Note: the PDK is modified. The flow below ran on ASAP7 with modified .lib files, in which the cells' delays, pin capacitances and power were randomly rescaled. The results are therefore not those of the original ASAP7. The other PDK files (.lef, .gds, wire RC) are unchanged.

## config.mk

```make
export PLATFORM = asap7
export DESIGN_NAME = alu_result_stage_flat
export DESIGN_NICKNAME = d
export VERILOG_FILES = /design/src/rtl/alu_result_stage_if.sv /design/src/rtl/alu_result_stage.sv /design/src/flat_wrapper.sv
export SDC_FILE = /design/constraint.sdc
export NUM_CORES = 1
export LEC_CHECK = 0
export ABC_AREA = 1
export BUFFER_PORTS_ARGS = -buffer_cell BUFx2_ASAP7_75t_R
export CAP_MARGIN = 0
export CORE_UTILIZATION = 51
export CORNER = TC
export CTS_CLUSTER_DIAMETER = 8
export DETAILED_ROUTE_END_ITERATION = 8
export PLACE_DENSITY = 0.78
export SLEW_MARGIN = 40
export SYNTH_ARGS = -nofsm -noshare
export SYNTH_HDL_FRONTEND = slang
export SYNTH_SLANG_ARGS = --single-unit
export TC_NLDM_LIB_FILES = /design/modified/asap7sc7p5t_AO_RVT_TT_nldm_211120.lib /design/modified/asap7sc7p5t_INVBUF_RVT_TT_nldm_220122.lib /design/modified/asap7sc7p5t_OA_RVT_TT_nldm_211120.lib /design/modified/asap7sc7p5t_SIMPLE_RVT_TT_nldm_211120.lib /design/modified/asap7sc7p5t_SEQ_RVT_TT_nldm_220123.lib
```

## constraint.sdc

```tcl
# times in ps, capacitances in fF
create_clock -name clk -period 230 [get_ports clk]
set_input_delay 46 -clock clk [delete_from_list [all_inputs] [get_ports clk]]
set_output_delay 46 -clock clk [all_outputs]
set_load 0.5 [all_outputs]
```

## src/rtl/alu_result_stage_if.sv

```systemverilog
// Handshake and data bundle between the adder, the result stage and its consumer.
interface alu_result_stage_if #(
  parameter int unsigned WIDTH = 8
);
  logic             in_valid;
  logic             in_ready;
  logic [WIDTH-1:0] A;
  logic [WIDTH-1:0] B;
  logic [WIDTH-1:0] Sum;
  logic             Cout;
  logic             out_valid;
  logic             out_ready;
  logic [WIDTH-1:0] Result;
  logic             C;
  logic             Z;
  logic             N;
  logic             V;

  modport master (
    output in_valid, A, B, Sum, Cout, out_ready,
    input  in_ready, out_valid, Result, C, Z, N, V
  );

  modport slave (
    input  in_valid, A, B, Sum, Cout, out_ready,
    output in_ready, out_valid, Result, C, Z, N, V
  );
endinterface

```

## src/rtl/alu_result_stage.sv

```systemverilog
// Registered result stage after the adder: derives C/Z/N/V, buffers results in a
// small FIFO and keeps the chaining carry for add-with-carry.
module alu_result_stage #(
  parameter int unsigned WIDTH = 8,
  parameter int unsigned DEPTH = 2
) (
  input  logic                   clk,
  input  logic                   rst_n,
  alu_result_stage_if.slave      bus,
  output logic                   carry_q,
  input  logic                   carry_clr,
  output logic [$clog2(DEPTH):0] count
);
  localparam int unsigned AW = $clog2(DEPTH);
  localparam int unsigned EW = WIDTH + 4;
  localparam logic [AW:0] FULL_CNT = DEPTH[AW:0];

  typedef logic [EW-1:0] entry_t;

  entry_t        mem [DEPTH];
  entry_t        din;
  entry_t        head_q;
  entry_t        head_next;
  logic [AW-1:0] wr_ptr;
  logic [AW-1:0] rd_ptr;
  logic [AW-1:0] rd_next;
  logic [AW:0]   count_next;
  logic          push;
  logic          pop;
  logic          flag_v;

  assign bus.in_ready  = (count != FULL_CNT);
  assign bus.out_valid = (count != '0);
  assign {bus.Result, bus.C, bus.Z, bus.N, bus.V} = head_q;

  always_comb begin
    flag_v     = (bus.A[WIDTH-1] == bus.B[WIDTH-1]) && (bus.Sum[WIDTH-1] != bus.A[WIDTH-1]);
    din        = {bus.Sum, bus.Cout, (bus.Sum == '0), bus.Sum[WIDTH-1], flag_v};
    push       = bus.in_valid && bus.in_ready;
    pop        = bus.out_valid && bus.out_ready;
    rd_next    = pop ? rd_ptr + AW'(1) : rd_ptr;
    count_next = count;
    case ({push, pop})
      2'b10:   count_next = count + (AW+1)'(1);
      2'b01:   count_next = count - (AW+1)'(1);
      default: count_next = count;
    endcase
    // The entry becoming head may be the one written on this same edge
    // (push into empty, or push+pop with a single entry); forward it from din.
    head_next = (push && (wr_ptr == rd_next)) ? din : mem[rd_next];
  end

  always_ff @(posedge clk) begin
    if (push) begin
      mem[wr_ptr] <= din;
    end
  end

  always_ff @(posedge clk or negedge rst_n) begin
    if (!rst_n) begin
      wr_ptr  <= '0;
      rd_ptr  <= '0;
      count   <= '0;
      head_q  <= '0;
      carry_q <= 1'b0;
    end else begin
      if (push) begin
        wr_ptr <= wr_ptr + AW'(1);
      end
      rd_ptr <= rd_next;
      count  <= count_next;
      // Head register only reloads while something is buffered, so an empty
      // stage keeps presenting the last popped entry.
      if (count_next != '0) begin
        head_q <= head_next;
      end
      if (push) begin
        carry_q <= bus.Cout;
      end else if (carry_clr) begin
        carry_q <= 1'b0;
      end
    end
  end
endmodule

```

## src/flat_wrapper.sv

```systemverilog
// flat-port wrapper written by rule: the top's interface ports become plain ports
module alu_result_stage_flat 
#(
  parameter int unsigned WIDTH = 8,
  parameter int unsigned DEPTH = 2
)
  (clk, rst_n, carry_q, carry_clr, count, bus_in_valid, bus_A, bus_B, bus_Sum, bus_Cout, bus_out_ready, bus_in_ready, bus_out_valid, bus_Result, bus_C, bus_Z, bus_N, bus_V);
  alu_result_stage_if #(.WIDTH(WIDTH)) bus_i ();
  input  logic clk;
  input  logic rst_n;
  output logic carry_q;
  input  logic carry_clr;
  output logic [$clog2(DEPTH):0] count;
  input wire logic [$bits(bus_i.in_valid)-1:0] bus_in_valid;
  input wire logic [$bits(bus_i.A)-1:0] bus_A;
  input wire logic [$bits(bus_i.B)-1:0] bus_B;
  input wire logic [$bits(bus_i.Sum)-1:0] bus_Sum;
  input wire logic [$bits(bus_i.Cout)-1:0] bus_Cout;
  input wire logic [$bits(bus_i.out_ready)-1:0] bus_out_ready;
  output wire logic [$bits(bus_i.in_ready)-1:0] bus_in_ready;
  output wire logic [$bits(bus_i.out_valid)-1:0] bus_out_valid;
  output wire logic [$bits(bus_i.Result)-1:0] bus_Result;
  output wire logic [$bits(bus_i.C)-1:0] bus_C;
  output wire logic [$bits(bus_i.Z)-1:0] bus_Z;
  output wire logic [$bits(bus_i.N)-1:0] bus_N;
  output wire logic [$bits(bus_i.V)-1:0] bus_V;
  assign bus_i.in_valid = bus_in_valid;
  assign bus_i.A = bus_A;
  assign bus_i.B = bus_B;
  assign bus_i.Sum = bus_Sum;
  assign bus_i.Cout = bus_Cout;
  assign bus_i.out_ready = bus_out_ready;
  assign bus_in_ready = bus_i.in_ready;
  assign bus_out_valid = bus_i.out_valid;
  assign bus_Result = bus_i.Result;
  assign bus_C = bus_i.C;
  assign bus_Z = bus_i.Z;
  assign bus_N = bus_i.N;
  assign bus_V = bus_i.V;
  alu_result_stage #(.WIDTH(WIDTH), .DEPTH(DEPTH)) u_core (.clk(clk), .rst_n(rst_n), .bus(bus_i), .carry_q(carry_q), .carry_clr(carry_clr), .count(count));
endmodule
```

## asap7_excerpts/config.mk

```make
# From asap7/config.mk (excerpt)
# The design's config.mk overrides what is set with ?=.
export DONT_USE_CELLS          = *x1p*_ASAP7* *xp*_ASAP7*
export DONT_USE_CELLS          += SDF* ICG*
export IO_PLACER_H             ?= M4
export IO_PLACER_V             ?= M5
export MIN_ROUTING_LAYER       ?= M2
export MIN_CLK_ROUTING_LAYER   ?= M4
export MAX_ROUTING_LAYER       ?= M7
```

## asap7_excerpts/tech.lef

```lef
# From asap7/lef/asap7_tech_1x_201209.lef (excerpt)
LAYER M2
  TYPE ROUTING ;
  DIRECTION HORIZONTAL ;
  WIDTH 0.018 ;
  PITCH 0.045 0.036 ;
END M2
LAYER M3
  TYPE ROUTING ;
  DIRECTION VERTICAL ;
  PITCH 0.036 ;
  WIDTH 0.018 ;
END M3
LAYER M4
  TYPE ROUTING ;
  DIRECTION HORIZONTAL ;
  PITCH 0.048 ;
  WIDTH 0.024 ;
END M4
LAYER M5
  TYPE ROUTING ;
  DIRECTION VERTICAL ;
  PITCH 0.048 ;
  WIDTH 0.024 ;
END M5
LAYER M6
  TYPE ROUTING ;
  DIRECTION HORIZONTAL ;
  PITCH 0.064 ;
  WIDTH 0.032 ;
END M6
LAYER M7
  TYPE ROUTING ;
  DIRECTION VERTICAL ;
  PITCH 0.064 ;
  WIDTH 0.032 ;
  TYPE ROUTING ;
  DIRECTION VERTICAL ;
END M7
# From asap7/lef/asap7sc7p5t_28_R_1x_220121a.lef (excerpt)
SITE asap7sc7p5t
  CLASS CORE ;
  SIZE 0.054 BY 0.270 ;
END asap7sc7p5t
```

## asap7_excerpts/setRC.tcl

```tcl
# From asap7/setRC.tcl (excerpt)
# Resistance in kohm and capacitance in fF, per um of wire. Final timing uses extracted values instead.
set_layer_rc -layer M2 -resistance 4.62311E-02 -capacitance 1.84542E-01
set_layer_rc -layer M3 -resistance 3.63251E-02 -capacitance 1.53955E-01
set_layer_rc -layer M4 -resistance 2.03083E-02 -capacitance 1.89434E-01
set_layer_rc -layer M5 -resistance 1.93005E-02 -capacitance 1.71593E-01
set_layer_rc -layer M6 -resistance 1.18619E-02 -capacitance 1.76146E-01
set_layer_rc -layer M7 -resistance 1.25311E-02 -capacitance 1.47030E-01
set_wire_rc -signal -resistance 3.23151E-02 -capacitance 1.73323E-01
set_wire_rc -clock -resistance 5.13971E-02 -capacitance 1.44549E-01
```

## asap7_excerpts/modified/cells.lib

```liberty
/* modified .lib: these are not the original PDK's values */
/* Excerpt of the modified library that the flow read. It holds, for a selection of cell families,
   the type with the most instances after synthesis (run 1). It also covers part of the worst setup
   path after synthesis (run 1). Some of that path's arcs have their delay table, with only the
   index points near the path's slews and loads. Where several tables fit an arc's edges, the
   slowest sets its delay; tables that set no delay on this path are left out. The other tables are
   samples, cut to their first index points. All files have the units and conditions of the first.
   Other cells, attributes and tables are omitted. */
/* /design/modified/asap7sc7p5t_AO_RVT_TT_nldm_211120.lib (modified) */
library (asap7sc7p5t_AO_RVT_TT_nldm_211120) {
  delay_model : table_lookup;
  capacitive_load_unit (1,ff);
  leakage_power_unit : "1pW";
  time_unit : "1ps";
  voltage_unit : "1V";
  nom_voltage : 0.7;
  lu_table_template (delay_template_7x7_x1) {
    variable_1 : input_net_transition;
    variable_2 : total_output_net_capacitance;
  }
  power_lut_template (power_template_7x7_x1) {
    variable_1 : input_transition_time;
    variable_2 : total_output_net_capacitance;
  }
  cell (AO21x1_ASAP7_75t_R) {
    area : 0.08748;
    leakage_power () {
      value : 48.5332;
    }
    pin (Y) {
      direction : output;
      function : "(A1 * A2) + (B)";
      timing () {
        related_pin : "A1";
        timing_sense : positive_unate;
        timing_type : combinational;
        cell_rise (delay_template_7x7_x1) {
          index_1 ("5, 10");
          index_2 ("0.72, 1.44");
          values ( \
            "20.3625, 24.3591", \
            "21.7155, 25.7102" \
          );
        }
      }
      internal_power () {
        related_pin : "B";
        when : "(!A1 * !A2)";
        rise_power (power_template_7x7_x1) {
          index_1 ("5, 10, 20");
          index_2 ("0.72, 1.44, 2.88");
          values ( \
            "0.139479, 0.145074, 0.149654", \
            "0.133739, 0.139017, 0.143766", \
            "0.128114, 0.132562, 0.138555" \
          );
        }
      }
    }
    pin (A1) {
      direction : input;
      capacitance : 0.650549;
    }
    pin (A2) {
      direction : input;
      capacitance : 0.666923;
    }
    pin (B) {
      direction : input;
      capacitance : 0.667762;
    }
  }
}
/* /design/modified/asap7sc7p5t_INVBUF_RVT_TT_nldm_220122.lib (modified) */
library (asap7sc7p5t_INVBUF_RVT_TT_nldm_211120) {
  lu_table_template (delay_template_7x7_x1) {
    variable_1 : input_net_transition;
    variable_2 : total_output_net_capacitance;
  }
  cell (BUFx2_ASAP7_75t_R) {
    area : 0.0729;
    leakage_power () {
      value : 94.1339;
    }
    pin (Y) {
      direction : output;
      function : "A";
    }
    pin (A) {
      direction : input;
      capacitance : 0.528936;
    }
  }
  cell (BUFx6f_ASAP7_75t_R) {
    area : 0.1458;
    pin (Y) {
      direction : output;
      function : "A";
      timing () {
        related_pin : "A";
        timing_sense : positive_unate;
        timing_type : combinational;
        cell_rise (delay_template_7x7_x1) {
          index_1 ("10, 20, 40");
          index_2 ("11.52, 23.04");
          values ( \
            "16.1665, 21.7291", \
            "18.4612, 24.0188", \
            "22.0347, 27.6202" \
          );
        }
      }
    }
    pin (A) {
      direction : input;
      capacitance : 1.19084;
    }
  }
  cell (INVx1_ASAP7_75t_R) {
    area : 0.04374;
    leakage_power () {
      value : 21.4867;
    }
    pin (Y) {
      direction : output;
      function : "!A";
      timing () {
        related_pin : "A";
        timing_sense : negative_unate;
        timing_type : combinational;
        cell_rise (delay_template_7x7_x1) {
          index_1 ("5, 10, 20");
          index_2 ("1.44, 2.88");
          values ( \
            "10.6286, 16.8215", \
            "12.5452, 18.6979", \
            "16.4901, 22.8578" \
          );
        }
      }
    }
    pin (A) {
      direction : input;
      capacitance : 0.564134;
    }
  }
}
/* /design/modified/asap7sc7p5t_OA_RVT_TT_nldm_211120.lib (modified) */
library (asap7sc7p5t_OA_RVT_TT_nldm_211120) {
  lu_table_template (delay_template_7x7_x1) {
    variable_1 : input_net_transition;
    variable_2 : total_output_net_capacitance;
  }
  cell (OAI21x1_ASAP7_75t_R) {
    area : 0.11664;
    leakage_power () {
      value : 113.469;
    }
    pin (Y) {
      direction : output;
      function : "(!A1 * !A2) + (!B)";
      timing () {
        related_pin : "A1";
        timing_sense : negative_unate;
        timing_type : combinational;
        cell_rise (delay_template_7x7_x1) {
          index_1 ("5, 10, 20");
          index_2 ("0.72, 1.44, 2.88");
          values ( \
            "13.5344, 17.2676, 24.6767", \
            "15.5217, 19.2924, 26.7482", \
            "19.6437, 23.6101, 31.0919" \
          );
        }
      }
    }
    pin (A1) {
      direction : input;
      capacitance : 0.978912;
    }
    pin (A2) {
      direction : input;
      capacitance : 0.838197;
    }
    pin (B) {
      direction : input;
      capacitance : 1.10061;
    }
  }
}
/* /design/modified/asap7sc7p5t_SIMPLE_RVT_TT_nldm_211120.lib (modified) */
library (asap7sc7p5t_SIMPLE_RVT_TT_nldm_211120) {
  lu_table_template (delay_template_7x7_x1) {
    variable_1 : input_net_transition;
    variable_2 : total_output_net_capacitance;
  }
  power_lut_template (power_template_7x7_x1) {
    variable_1 : input_transition_time;
    variable_2 : total_output_net_capacitance;
  }
  cell (AND4x1_ASAP7_75t_R) {
    area : 0.10206;
    leakage_power () {
      value : 54.3554;
    }
    pin (Y) {
      direction : output;
      function : "(A * B * C * D)";
      timing () {
        related_pin : "A";
        timing_sense : positive_unate;
        timing_type : combinational;
        cell_rise (delay_template_7x7_x1) {
          index_1 ("5, 10");
          index_2 ("0.72, 1.44");
          values ( \
            "18.4913, 21.3877", \
            "19.2839, 22.205" \
          );
        }
      }
    }
    pin (A) {
      direction : input;
      capacitance : 0.523266;
    }
    pin (B) {
      direction : input;
      capacitance : 0.486218;
    }
    pin (C) {
      direction : input;
      capacitance : 0.483388;
    }
    pin (D) {
      direction : input;
      capacitance : 0.499646;
    }
  }
  cell (NAND2x1_ASAP7_75t_R) {
    area : 0.08748;
    leakage_power () {
      value : 66.6019;
    }
    pin (Y) {
      direction : output;
      function : "(!A) + (!B)";
      internal_power () {
        related_pin : "B";
        rise_power (power_template_7x7_x1) {
          index_1 ("5, 10");
          index_2 ("0.72, 1.44");
          values ( \
            "0.244308, 0.254026", \
            "0.234696, 0.242311" \
          );
        }
      }
    }
    pin (A) {
      direction : input;
      capacitance : 1.04959;
    }
    pin (B) {
      direction : input;
      capacitance : 1.04975;
    }
  }
  cell (NAND3x1_ASAP7_75t_R) {
    area : 0.16038;
    pin (Y) {
      direction : output;
      function : "(!A) + (!B) + (!C)";
      timing () {
        related_pin : "A";
        timing_sense : negative_unate;
        timing_type : combinational;
        cell_fall (delay_template_7x7_x1) {
          index_1 ("5, 10, 20");
          index_2 ("1.44, 2.88");
          values ( \
            "6.37311, 9.22698", \
            "7.40754, 10.2458", \
            "9.30132, 12.4578" \
          );
        }
      }
    }
    pin (A) {
      direction : input;
      capacitance : 1.37119;
    }
    pin (B) {
      direction : input;
      capacitance : 1.33595;
    }
    pin (C) {
      direction : input;
      capacitance : 1.28048;
    }
  }
  cell (NOR2x1_ASAP7_75t_R) {
    area : 0.08748;
    leakage_power () {
      value : 40.2108;
    }
    pin (Y) {
      direction : output;
      function : "(!A * !B)";
      timing () {
        related_pin : "A";
        timing_sense : negative_unate;
        timing_type : combinational;
        cell_rise (delay_template_7x7_x1) {
          index_1 ("5, 10, 20");
          index_2 ("0.72, 1.44, 2.88");
          values ( \
            "8.26157, 10.759, 15.6791", \
            "9.60001, 12.1172, 17.0628", \
            "11.7251, 14.526, 19.4982" \
          );
        }
      }
    }
    pin (A) {
      direction : input;
      capacitance : 0.851156;
    }
    pin (B) {
      direction : input;
      capacitance : 0.864603;
    }
  }
  cell (OR3x1_ASAP7_75t_R) {
    area : 0.08748;
    leakage_power () {
      value : 64.2112;
    }
    pin (Y) {
      direction : output;
      function : "(A) + (B) + (C)";
      timing () {
        related_pin : "A";
        timing_sense : positive_unate;
        timing_type : combinational;
        cell_rise (delay_template_7x7_x1) {
          index_1 ("5, 10");
          index_2 ("0.72, 1.44");
          values ( \
            "13.8369, 17.0196", \
            "15.5796, 18.7563" \
          );
        }
      }
    }
    pin (A) {
      direction : input;
      capacitance : 0.709811;
    }
    pin (B) {
      direction : input;
      capacitance : 0.663674;
    }
    pin (C) {
      direction : input;
      capacitance : 0.664018;
    }
  }
  cell (TIEHIx1_ASAP7_75t_R) {
    area : 0.04374;
    leakage_power () {
      value : 0.754076;
    }
    pin (H) {
      direction : output;
      function : "1";
    }
  }
  cell (XNOR2x2_ASAP7_75t_R) {
    area : 0.16038;
    leakage_power () {
      value : 151.384;
    }
    pin (Y) {
      direction : output;
      function : "(A * B) + (!A * !B)";
      timing () {
        related_pin : "B";
        timing_sense : negative_unate;
        timing_type : combinational;
        when : "!A";
        cell_fall (delay_template_7x7_x1) {
          index_1 ("80, 160");
          index_2 ("1.44, 2.88");
          values ( \
            "51.1365, 55.0031", \
            "59.6002, 63.4813" \
          );
        }
      }
    }
    pin (A) {
      direction : input;
      capacitance : 0.865663;
    }
    pin (B) {
      direction : input;
      capacitance : 0.83691;
    }
  }
}
/* /design/modified/asap7sc7p5t_SEQ_RVT_TT_nldm_220123.lib (modified) */
library (asap7sc7p5t_SEQ_RVT_TT_nldm_220123) {
  lu_table_template (delay_template_7x7) {
    variable_1 : input_net_transition;
    variable_2 : total_output_net_capacitance;
  }
  power_lut_template (passive_power_template_7x1) {
    variable_1 : input_transition_time;
  }
  cell (DFFASRHQNx1_ASAP7_75t_R) {
    area : 0.37908;
    pin (QN) {
      direction : output;
      function : "IQN";
      timing () {
        related_pin : "CLK";
        timing_sense : non_unate;
        timing_type : rising_edge;
        cell_rise (delay_template_7x7) {
          index_1 ("5, 10");
          index_2 ("2.88, 5.76, 11.52");
          values ( \
            "76.7019, 93.3483, 121.997", \
            "78.7419, 95.3893, 124.038" \
          );
        }
      }
    }
    pin (CLK) {
      direction : input;
      capacitance : 0.430496;
    }
    pin (D) {
      direction : input;
      capacitance : 0.522361;
    }
    pin (RESETN) {
      direction : input;
      capacitance : 0.688005;
    }
    pin (SETN) {
      direction : input;
      capacitance : 1.00389;
    }
    ff (IQN,IQNN) {
      clear : "!SETN";
      clocked_on : "CLK";
      next_state : "!D";
      preset : "!RESETN";
    }
  }
  cell (DFFHQNx1_ASAP7_75t_R) {
    area : 0.2916;
    leakage_power () {
      value : 151.626;
    }
    pin (QN) {
      direction : output;
      function : "IQN";
    }
    pin (CLK) {
      direction : input;
      capacitance : 0.441504;
      internal_power () {
        when : "(!D * !QN)";
        fall_power (passive_power_template_7x1) {
          index_1 ("5, 10");
          values ( \
            "0.654174, 0.650262" \
          );
        }
      }
    }
    pin (D) {
      direction : input;
      capacitance : 0.519704;
    }
    ff (IQN,IQNN) {
      clocked_on : "CLK";
      next_state : "!D";
    }
  }
}
```

The following results are with the modified .lib, not the original.
== Word-level counts from Yosys, hierarchy flattened ==
Memory sizes are Yosys's and may differ from the RTL's. A register that Yosys moved wholly into a read port is not among the register bits.
Cells that the tools add are included.

* Add/subtract/negate cells: 4
* Equal/unequal tests: 5
* Multiplexer cells: 6
* Reductions and logical operators: 8

{| class="wikitable"
|+ Operators by type and width
! cell !! number
|-
| 8-bit logical NOT || 1
|-
| 2-bit nonzero test || 3
|-
| 1-bit two-way mux || 5
|-
| 2-bit one-hot mux with 2 select lines || 1
|-
| 1-bit logical AND || 3
|-
| 1-bit adder (second input constant) || 2
|-
| 2-bit by 1-bit adder with 2-bit output (second input constant) || 1
|-
| 2-bit by 1-bit equality test with 1-bit output (second input constant) || 1
|-
| 2-bit equality test (second input constant) || 1
|-
| 2-bit inequality test (second input constant) || 1
|-
| 2-bit by 1-bit subtractor with 2-bit output (second input constant) || 1
|-
| 1-bit equality test || 1
|-
| 1-bit logical NOT || 1
|-
| 1-bit inequality test || 1
|}

* Bits in registers: 5
* Memory bits (writable): 24
* Input bits: 30
* Output and inout port bits: 17
* Word-level logic and storage cells: 28
* Memories: 1

{| class="wikitable"
|+ Memories
! name !! depth !! bits a word !! rd ports !! clocked after Yosys merged registers in !! wr ports !! RTL line !! text
|-
| u_core.mem || 2 || 12 || 1 || 1 || 1 || alu_result_stage.sv:20 || <nowiki>entry_t mem [DEPTH];</nowiki>
|}

== Depth between registers and ports, before layout ==
Gate-level depths: netlist (run 1).

* Word-level depth: 5
* Mapped depth: 13
* Depth with buffers taken out: 11

== Worst setup path before layout (run 1) ==
No wires, ideal clock.

* Kind: reg2reg
* Start: register u_core.count[1]
* End: register u_core.head_q[1] (read register of u_core.mem)
* Library setup time: 21.8 ps
* Arrival: 236.4 ps
* Required time: 208.2 ps
* Setup slack: -28.2 ps
* Stages on the path, launching flop included: 10
* Buffers on the path: 1
* Period minus slack after synthesis: 258.2 ps
* Cells stage by stage: DFFASRHQNx1 XNOR2x2 INVx1 NAND2x2 NAND2x2 NAND2x2 NAND2x2 BUFx6f NAND3x1 NAND2x2

* Longest elaborated chain between the ends: 5
* Elaborated cells between the ends (all ways): 11
* Those cells by class: add/sub: 2; eq/ne: 3; mux: 2; reduce/logical: 4

{| class="wikitable"
|+ RTL lines
! what !! RTL line !! text
|-
| start, declared || alu_result_stage.sv:12 || <nowiki>output logic [$clog2(DEPTH):0] count</nowiki>
|-
| start signal, assigned || alu_result_stage.sv:71 || <nowiki>count <= count_next;</nowiki>
|-
| 2-bit inequality test / 2-bit nonzero test (equally long branches) || alu_result_stage.sv:32, alu_result_stage.sv:33 ||
|-
| 1-bit logical AND, on equally long branches || alu_result_stage.sv:39, alu_result_stage.sv:40 ||
|-
| 2-bit by 1-bit equality test with 1-bit output / 2-bit equality test (equally long branches) || alu_result_stage.sv:43 || <nowiki>case ({push, pop})</nowiki>
|-
| 2-bit one-hot mux with 2 select lines || alu_result_stage.sv:43 ||
|-
| 2-bit nonzero test || alu_result_stage.sv:74 || <nowiki>if (count_next != '0) begin</nowiki>
|-
| end, declared || alu_result_stage.sv:22 || <nowiki>entry_t head_q;</nowiki>
|}

Parallel ways exist; a longest one is shown, timed or not.
A chain may end at the register's enable or synchronous reset.

== Worst setup path after layout (run 1) ==
* Start: register u_core.count[0]
* End: register u_core.head_q[7] (read register of u_core.mem)

The elaborated chain is that of the path after synthesis.

== Use of the excerpt's cells after synthesis (run 1) ==
{| class="wikitable"
|+ Instances and area
! cell !! number !! area of all instances (sq um)
|-
| NAND2x1 || 55 || 4.811
|-
| NAND3x1 || 35 || 5.613
|-
| INVx1 || 29 || 1.268
|-
| DFFHQNx1 || 22 || 6.415
|-
| AO21x1 || 20 || 1.750
|-
| NOR2x1 || 20 || 1.750
|-
| DFFASRHQNx1 || 16 || 6.065
|-
| BUFx2 || 9 || 0.656
|-
| BUFx6f || 2 || 0.292
|-
| AND4x1 || 2 || 0.204
|-
| OR3x1 || 2 || 0.175
|-
| XNOR2x2 || 1 || 0.160
|-
| OAI21x1 || 1 || 0.117
|-
| TIEHIx1 || 1 || 0.044
|-
| types not in the excerpt (10) || 45 || 5.890
|-
| all cells || 260 || 35.211
|}

== Slew, load and delay along the worst setup path after synthesis (run 1) ==
No wires, ideal clock.

* Kind: reg2reg
* Launch clock arrival: 0.0 ps

{| class="wikitable"
|+ Arcs
! cell !! timing arc !! transitions !! input transition (ps) !! output load (fF) !! cell delay (ps)
|-
| DFFASRHQNx1 || CLK->QN || rise->rise || 0.0 || 6.40 || 94.5
|-
| XNOR2x2 || B->Y || rise->fall || 80.9 || 1.58 || 51.6
|-
| INVx1 || A->Y || fall->rise || 14.6 || 2.04 || 16.9
|-
| NAND2x2 || A->Y || rise->fall || 23.1 || 1.96 || 8.3
|-
| NAND2x2 || A->Y || fall->rise || 9.1 || 2.16 || 9.2
|-
| NAND2x2 || B->Y || rise->fall || 11.5 || 2.73 || 7.5
|-
| NAND2x2 || B->Y || fall->rise || 10.4 || 4.69 || 12.0
|-
| BUFx6f || A->Y || rise->rise || 19.6 || 13.70 || 19.4
|-
| NAND3x1 || A->Y || rise->fall || 17.1 || 2.16 || 10.3
|-
| NAND2x2 || B->Y || fall->rise || 14.2 || 0.52 || 6.7
|}

* Arrival: 236.4 ps
* Required time: 208.2 ps
* Setup slack: -28.2 ps

The following results are with the modified .lib, not the original.
==> Flow_metrics.wiki, run 1 <==
{| class="wikitable"
! Metric !! Value
|-
| Number of buffers added on ports || 32
|-
| RSZ-0062 raised after global routing || true
|-
| Critical path arrival || 255 ps
|-
| Worst rel slew slack || 0.847
|-
| Combinational family with the most area after synthesis || simple AND/OR/NAND/NOR gates
|-
| Reg-to-reg critical path startpoint || u_core.count[0]
|-
| Clock transition time at the flip-flop clock pins of the worst setup and hold paths || about 27 ps
|-
| Max H-tree Level || 2
|-
| Width of the die || 10.3 um
|-
| Most used cells in the layout excluding fill and tap cells || NAND2x1 (54), BUFx2 (38), NAND3x1 (34), NAND2x2 (30), INVx1 (28)
|-
| Detail-routed via count per cell || 5.32
|-
| First-pass GRT wire length || 866 um
|-
| Max Clock Skew || 3.45 ps
|-
| Setup slack after layout || -5.14 ps
|-
| Clock root buffer || BUFx2
|-
| Number of register bits inferred by synthesis || 38
|-
| Final HPWL DP || between 400 and 500 um
|-
| Pin count of the biggest net entering global routing || 22
|-
| Fraction of final layout cells with drive strength greater than 1 || 0.332
|-
| Number of cells on the worst reg-to-reg path || 10
|-
| Antenna cell count || 0
|-
| Final cell count without fillers || 388
|-
| Post-route fraction of the period consumed by the critical path || 1.02
|-
| Distinct cells, synth || 24
|-
| Post-synthesis share of cell area spent on and, or, nand and nor gates || 0.487
|-
| Mean Syn Cell Area || 0.135 um2
|-
| Global routing usage summed across all routing layers || 0.0623
|-
| Synth Cell Area || 35.2 um2
|-
| Final GP Congestion || 0.508
|-
| Via count of the routed design || 2066
|-
| Pin slew with the least headroom to its limit || a little under 50 ps
|-
| Run status || complete, but fails checks
|-
| Count of antenna-violating nets left after detailed routing || 0
|-
| Core ar. || 66.9 um2
|-
| Warning count from the yosys run || 1
|-
| Floorplan die height || 10.3 um
|-
| Cell Rows || 30
|-
| Achievable frequency || about 4300 MHz
|-
| Overall routed net length || around 500 um
|-
| Crit Reg-Reg Endpoint || u_core.head_q[7]
|-
| Crit path capture type || flop
|-
| Skew-Pair Late Insertion Delay || 37 ps
|-
| Critical Path Most Common Cell || NAND2x2
|-
| NumNets Final || 357
|-
| Area growth syn-to-layout || 20.8%
|-
| Overflow left after global routing || 0
|-
| Count of routing violations after the opening detailed-route iteration || 25
|-
| Portion of the post-synthesis area used by sequential elements || 0.354
|-
| Final hold violation count || 0
|-
| DRC viols || 0
|-
| Adder-cell share of the synthesized area || 0
|-
| Cell chain of the critical path || BUFx3 -> XNOR2x2 -> INVx2 -> NAND2x2 -> NAND2x2 -> NAND2x2 -> NAND2x2 -> BUFx6f -> NAND3x1 -> NAND2x2
|-
| Clock tree from TritonCTS || done
|-
| Syn Inst Count || 260
|-
| Launching element type of the critical path || flop
|-
| XOR/XNOR Fraction of Synth Area || 0.00911
|-
| Count of boundary I/O pins || 47
|-
| Fin crit period || around 240 ps
|-
| DR WL/cell || 1.29 um
|-
| Count of final max-slew check failures || 0
|-
| Critical Path RT || 250 ps
|-
| Worst min-delay path category || input port to async pin
|-
| Setup TNS || -43.8 ps
|-
| TritonCTS sink count || 38
|-
| Total placed cells including tap cells || 375
|-
| 1st-pass router iterations || 3
|-
| Starting utilization of the core area || 0.526
|-
| Area enclosed by the die boundary || ~110 um2
|-
| Slowest stage cell on the critical path || DFFASRHQNx1
|-
| Violations in the final reports || negative setup slack
|-
| Post-synthesis compound-gate area fraction || 0.0625
|-
| Setup Viol. Count Final || 11
|-
| Category of the most critical setup path || flop to flop
|-
| Number of maximum-capacitance constraint violations || 0
|-
| R2R Setup Slk || -5 ps
|-
| Max Fanout on Critical Path || 6
|-
| Vias in the first global route || 2018
|-
| Largest stage delay on the critical path || ~67 ps
|-
| Clock buffer count from CTS || 5
|-
| Maximum number of buffers from clock root to sink || 2
|-
| Final worst hold slack || 2.23 ps
|-
| Commonest non-fill, non-tap cell in the layout || NAND2x1
|}
## kinds of logic (layout without fill, tap and decap cells)
group / count (synthesis) / count (layout)
AND/OR/NAND/NOR: 147 / 147
buffers and inverters: 48 / 101
flip-flops: 38 / 38
XOR/XNOR: 2 / 2
other: 1 / 16
AO/OA/AOI/OAI: 24 / 24
## cells in the mapped netlist, drive strengths merged
master,n,area share
AND2,2,0.0050
XNOR2,1,0.0046
NOR2,20,0.050
AO21,20,0.050
DFFASRHQN,16,0.17
NAND3,35,0.16
BUF,15,0.042
XOR2,1,0.0046
OA21,1,0.0029
INV,33,0.044
TIEHI,1,0.0012
OAI21,1,0.0033
AOI21,2,0.0066
DFFHQN,22,0.18
OR3,2,0.0050
NAND2,84,0.26
AND3,2,0.0050
AND4,2,0.0058
## state kept, by name, summed over array words and instances, names as in the netlist
signal,cells
u_core.mem,22
u_core.head_q,11
u_core.count,2
u_core.carry_q,1
u_core.rd_ptr,1
u_core.wr_ptr,1
## metrics by stage
step                area, um2  worst slack (ps)  utilization
global placement         41.1             -1.55        0.614
detailed placement       41.1             -2.54        0.614
CTS                      42.3             -5.29        0.632
finish                   42.5             -5.14        0.636
global route             42.5             -13.7        0.636
floorplan                35.9             -27.2            -
## critical path, delay by kind of cell (launching register included)
family                    cells  cell delay, ps
DFF                           1              67
buffers and inverters         3              49
and+or+nand+nor               6              55
xor gates and xnor gates      1              43
## final cells by class
| class | instances | area [um2] |
|---|---|---|
| Fill cell | 351 | 24.4 |
| Multi-Input combinational cell | 173 | 19.8 |
| Sequential cell | 38 | 12.5 |
| Timing Repair Buffer | 60 | 5.35 |
| Tap cell | 60 | 1.75 |
| Inverter | 33 | 1.57 |
| Clock buffer | 7 | 0.744 |
| Tie cell | 16 | 0.700 |
| Clock inverter | 1 | 0.0875 |
## metal layers
metal / up-vias / routed length, um / GRT usage
M1: 914 / - / -
M2: 1065 / 204 / 0.140
M3: 64 / 239 / 0.117
M4: 23 / 37 / 0.0251
M5: 0 / 19 / 0.0226
M6: 0 / 0 / 0
M7: - / 0 / 0
## how the worst max path moves through the flow
stage	start	slack [ps]	end
CTS	u_core.count[1]	-5	u_core.head_q[9]
detailed placement	u_core.count[0]	-3	u_core.head_q[9]
floorplan	u_core.count[1]	-27	u_core.head_q[1]
global route	u_core.count[1]	-14	u_core.head_q[8]
finish	u_core.count[0]	-5	u_core.head_q[7]
global placement	u_core.count[0]	-2	u_core.head_q[8]
## timing repair
item,in CTS,in global routing
resized for setup,2,0
hold buffers,1,0
hold endpoints to repair,16,0
endpoints found under the setup margin,11,11
pin swaps,4,3
setup buffers,1,3
Power of run 1 is not shown: default switching activity piles up to over one toggle a cycle in this logic, so the estimate is an artifact.
==> run 2: changes to the inputs <==
--- a/config.mk
+++ b/config.mk
@@ -5,10 +5,9 @@
 export SDC_FILE = /design/constraint.sdc
 export NUM_CORES = 1
 export LEC_CHECK = 0
-export ABC_AREA = 1
 export BUFFER_PORTS_ARGS = -buffer_cell BUFx2_ASAP7_75t_R
 export CAP_MARGIN = 0
-export CORE_UTILIZATION = 51
+export CORE_UTILIZATION = 50
 export CORNER = TC
 export CTS_CLUSTER_DIAMETER = 8
 export DETAILED_ROUTE_END_ITERATION = 8
The following results are with the modified .lib, not the original.
==> Flow_metrics.wiki, run 2 <==
{| class="wikitable"
! Metric !! Value
|-
| Run status || complete, but fails checks
|-
| Violations in the final reports || negative setup slack
|-
| Detail-routed via count per cell || 6.03
|-
| Leak pwr || 16.1 nW
|-
| Placement Setup Slack || -34.0 ps
|-
| Final non-filler cell area || around 35 um2
|-
| Distinct cells, synth || 29
|-
| Count of final max-slew check failures || 0
|-
| Floorplan die height || 9.58 um
|-
| Vias in the first global route || 1801
|-
| Critical Path RT || 243 ps
|-
| Synth Cell Area || 28.7 um2
|-
| Count of routing violations after the opening detailed-route iteration || 33
|-
| Area growth syn-to-layout || 20.4%
|-
| Most instantiated library cell after synthesis || NAND2x1
|-
| Launching element type of the critical path || flop
|-
| Pin count of the biggest net entering global routing || 23
|-
| Largest registers || u_core.mem: 22 flops, u_core.head_q: 11 flops, u_core.count: 2 flops
|-
| Via count of the routed design || 1910
|-
| Category of the most critical setup path || flop to flop
|-
| Cell Rows || 27
|-
| Crit path capture type || flop
|-
| Fraction of final layout cells with drive strength greater than 1 || 0.392
|-
| Clock buffer count from CTS || 5
|-
| Share of the synthesized area in the top cell type || 0.223
|-
| Max H-tree Level || 2
|-
| Clock root buffer || BUFx2
|-
| Max Clock Skew || 3.91 ps
|-
| Max Fanout on Critical Path || 11
|-
| Syn Inst Count || between 150 and 200
|-
| Worst rel slew slack || 0.825
|-
| Final GP Congestion || 0.528
|-
| Final HPWL DP || 367 um
|-
| Total placed cells including tap cells || 306
|-
| Number of register bits inferred by synthesis || 38
|-
| Overall routed net length || 474 um
|-
| Width of the die || about 9.6 um
|-
| Top FF cell, synth || DFFHQNx1
|-
| Area enclosed by the die boundary || about 90 um2
|-
| Post-route fraction of the period consumed by the critical path || 1.11
|-
| NumNets Final || 292
|-
| Power density normalized to cell area || 34200 nW/um2
|-
| Area leader, netlist || DFFHQNx1
|-
| Flip-flop count of the largest register after layout || 22
|-
| Setup slack after layout || -25.4 ps
|-
| Count of boundary I/O pins || 47
|-
| Final cell count without fillers || 317
|-
| Placed standard-cell area || 33.5 um2
|-
| Clock transition time at the flip-flop clock pins of the worst setup and hold paths || 23 ps
|-
| Register with the highest flop count || u_core.mem
|-
| DR WL/cell || about 1.5 um
|-
| Global routing usage summed across all routing layers || 0.0663
|-
| Skew-Pair Late Insertion Delay || approximately 37 ps
|-
| Worst min-delay path category || input port to async pin
|-
| Portion of the post-synthesis area used by sequential elements || 0.435
|-
| Largest voltage drop on the vdd net || just under 10000 uV
|-
| Clock tree from TritonCTS || done
|-
| Number of maximum-capacitance constraint violations || 0
|-
| Number of buffers added on ports || 32
|-
| Setup Viol. Count Final || 33
|-
| Count of antenna-violating nets left after detailed routing || 0
|-
| Starting utilization of the core area || 0.525
|-
| DRC viols || 0
|-
| First-pass GRT wire length || 775 um
|-
| Commonest non-fill, non-tap cell in the layout || BUFx2
|-
| RSZ-0062 raised after global routing || true
|-
| Filler cell count in the final layout || 326
|-
| Fin crit period || 255 ps
|-
| Overflow left after global routing || 0
|-
| Core ar. || 54.7 um2
|-
| Warning count from the yosys run || 1
|-
| Most used cells in the layout excluding fill and tap cells || BUFx2 (38), NAND2x1 (28), OA21x2 (24), DFFHQNx1 (22), INVx1 (19)
|-
| Most frequent cells after synthesis || NAND2x1 (28), OA21x2 (24), DFFHQNx1 (22)
|-
| TritonCTS sink count || 38
|-
| Maximum number of buffers from clock root to sink || 2
|-
| Mean Syn Cell Area || 0.144 um2
|-
| Share of flip-flops with an asynchronous set or reset after synthesis || 0.421
|-
| Final hold violation count || 0
|-
| Cells taking the most area after synthesis || DFFHQNx1 (22%), DFFASRHQNx1 (21%), NAND2x1 (8.5%), OA21x2 (8.5%), AOI22x1 (5.6%)
|-
| Setup TNS || -368 ps
|-
| Pin slew with the least headroom to its limit || 56.1 ps
|-
| Antenna cell count || 0
|-
| 1st-pass router iterations || 4
|-
| Critical path arrival || 269 ps
|-
| Achievable frequency || a little under 4000 MHz
|}
run 2: changes by cell type after synthesis, sizes merged, moves of 10 or more:
cell and change:
NAND2 -55, NOR2 -17, INV -12, NAND3 -34
AOI21 +10, AO221 +12, AND3 +12, AO21 -14
OA21 +23, AOI22 +11
run 2: cell type report:
type,instances,area (um2),area share
Tie cell,16,0.700,0.0203
Sequential cell,38,12.5,0.361
Timing Repair Buffer,57,4.91,0.142
Clock inverter,2,0.146,0.00422
Inverter,21,0.962,0.0278
Multi-Input combinational cell,123,13.3,0.385
Clock buffer,6,0.481,0.0139
Tap cell,54,1.57,0.0456
run 2: worst max-delay path, cell delays in order (launching register included):
cell and delay, ps:
DFFASRHQNx1 80, XOR2x1 36, AOI21x1 25, OA21x2 36, BUFx6f 17, AOI21x1 16, AOI22x1 20
run 2: logic make-up (layout without fill, tap and decap cells):
kind of cell / Yosys count / count (layout) / share of synthesized area
AOI/OAI and AO/OA: 66 / 66 / 0.275
and+or+nand+nor: 55 / 55 / 0.173
DFF: 38 / 38 / 0.435
buffers and inverters: 37 / 86 / 0.104
xor gates and xnor gates: 2 / 2 / 0.0117
other: 1 / 16 / 0.00152
run 2: power by group:
part	internal, W	total (W)	switching, W	leakage [nW]
clock network	0.0000448	0.000108	0.0000630	0.394
registers	0.000405	0.000473	0.0000674	5.25
logic	0.000356	0.000603	0.000247	10.5
run 2: final timing paths:
path / from / endpoint / slack [ps] / depth (start not counted)
min in group clk: bus_Cout / u_core.carry_q / 31 / 2
worst min-delay path: rst_n / u_core.rd_ptr / 6 / 2
worst max-delay path: u_core.rd_ptr / u_core.head_q[4] / -25 / 6
worst min register to register: u_core.head_q[0] / u_core.head_q[0] / 68 / 1
max in group asynchronous: rst_n / u_core.count[1] / 203 / 2
worst max register to register: u_core.rd_ptr / u_core.head_q[4] / -25 / 6
run 2: repair_timing:
item                                    CTS  global route
endpoints found under the setup margin   34            34
gates cloned                              0             1
setup buffers                             1             0
pin swaps                                 2             3
hold buffers                              1             0
endpoints found under the hold margin    16             0
resized for setup                         3             4
run 2: metrics by stage:
stage	util	power, W	hold slack, ps
finish	0.631	0.00118	5.89
CTS	0.629	0.00118	5.63
global route	0.631	0.00122	4.02
global placement	0.612	0.00106	41.0
detailed placement	0.612	0.00107	41.3
floorplan	-	0.000978	21.0
run 2: per-layer routing:
metal,wire length (um),GRT usage
M4,49,0.0173
M2,191,0.159
M6,0,0
M7,0,0
M3,210,0.116
M5,23,0.0362
Power figures use the tool's default switching activity.
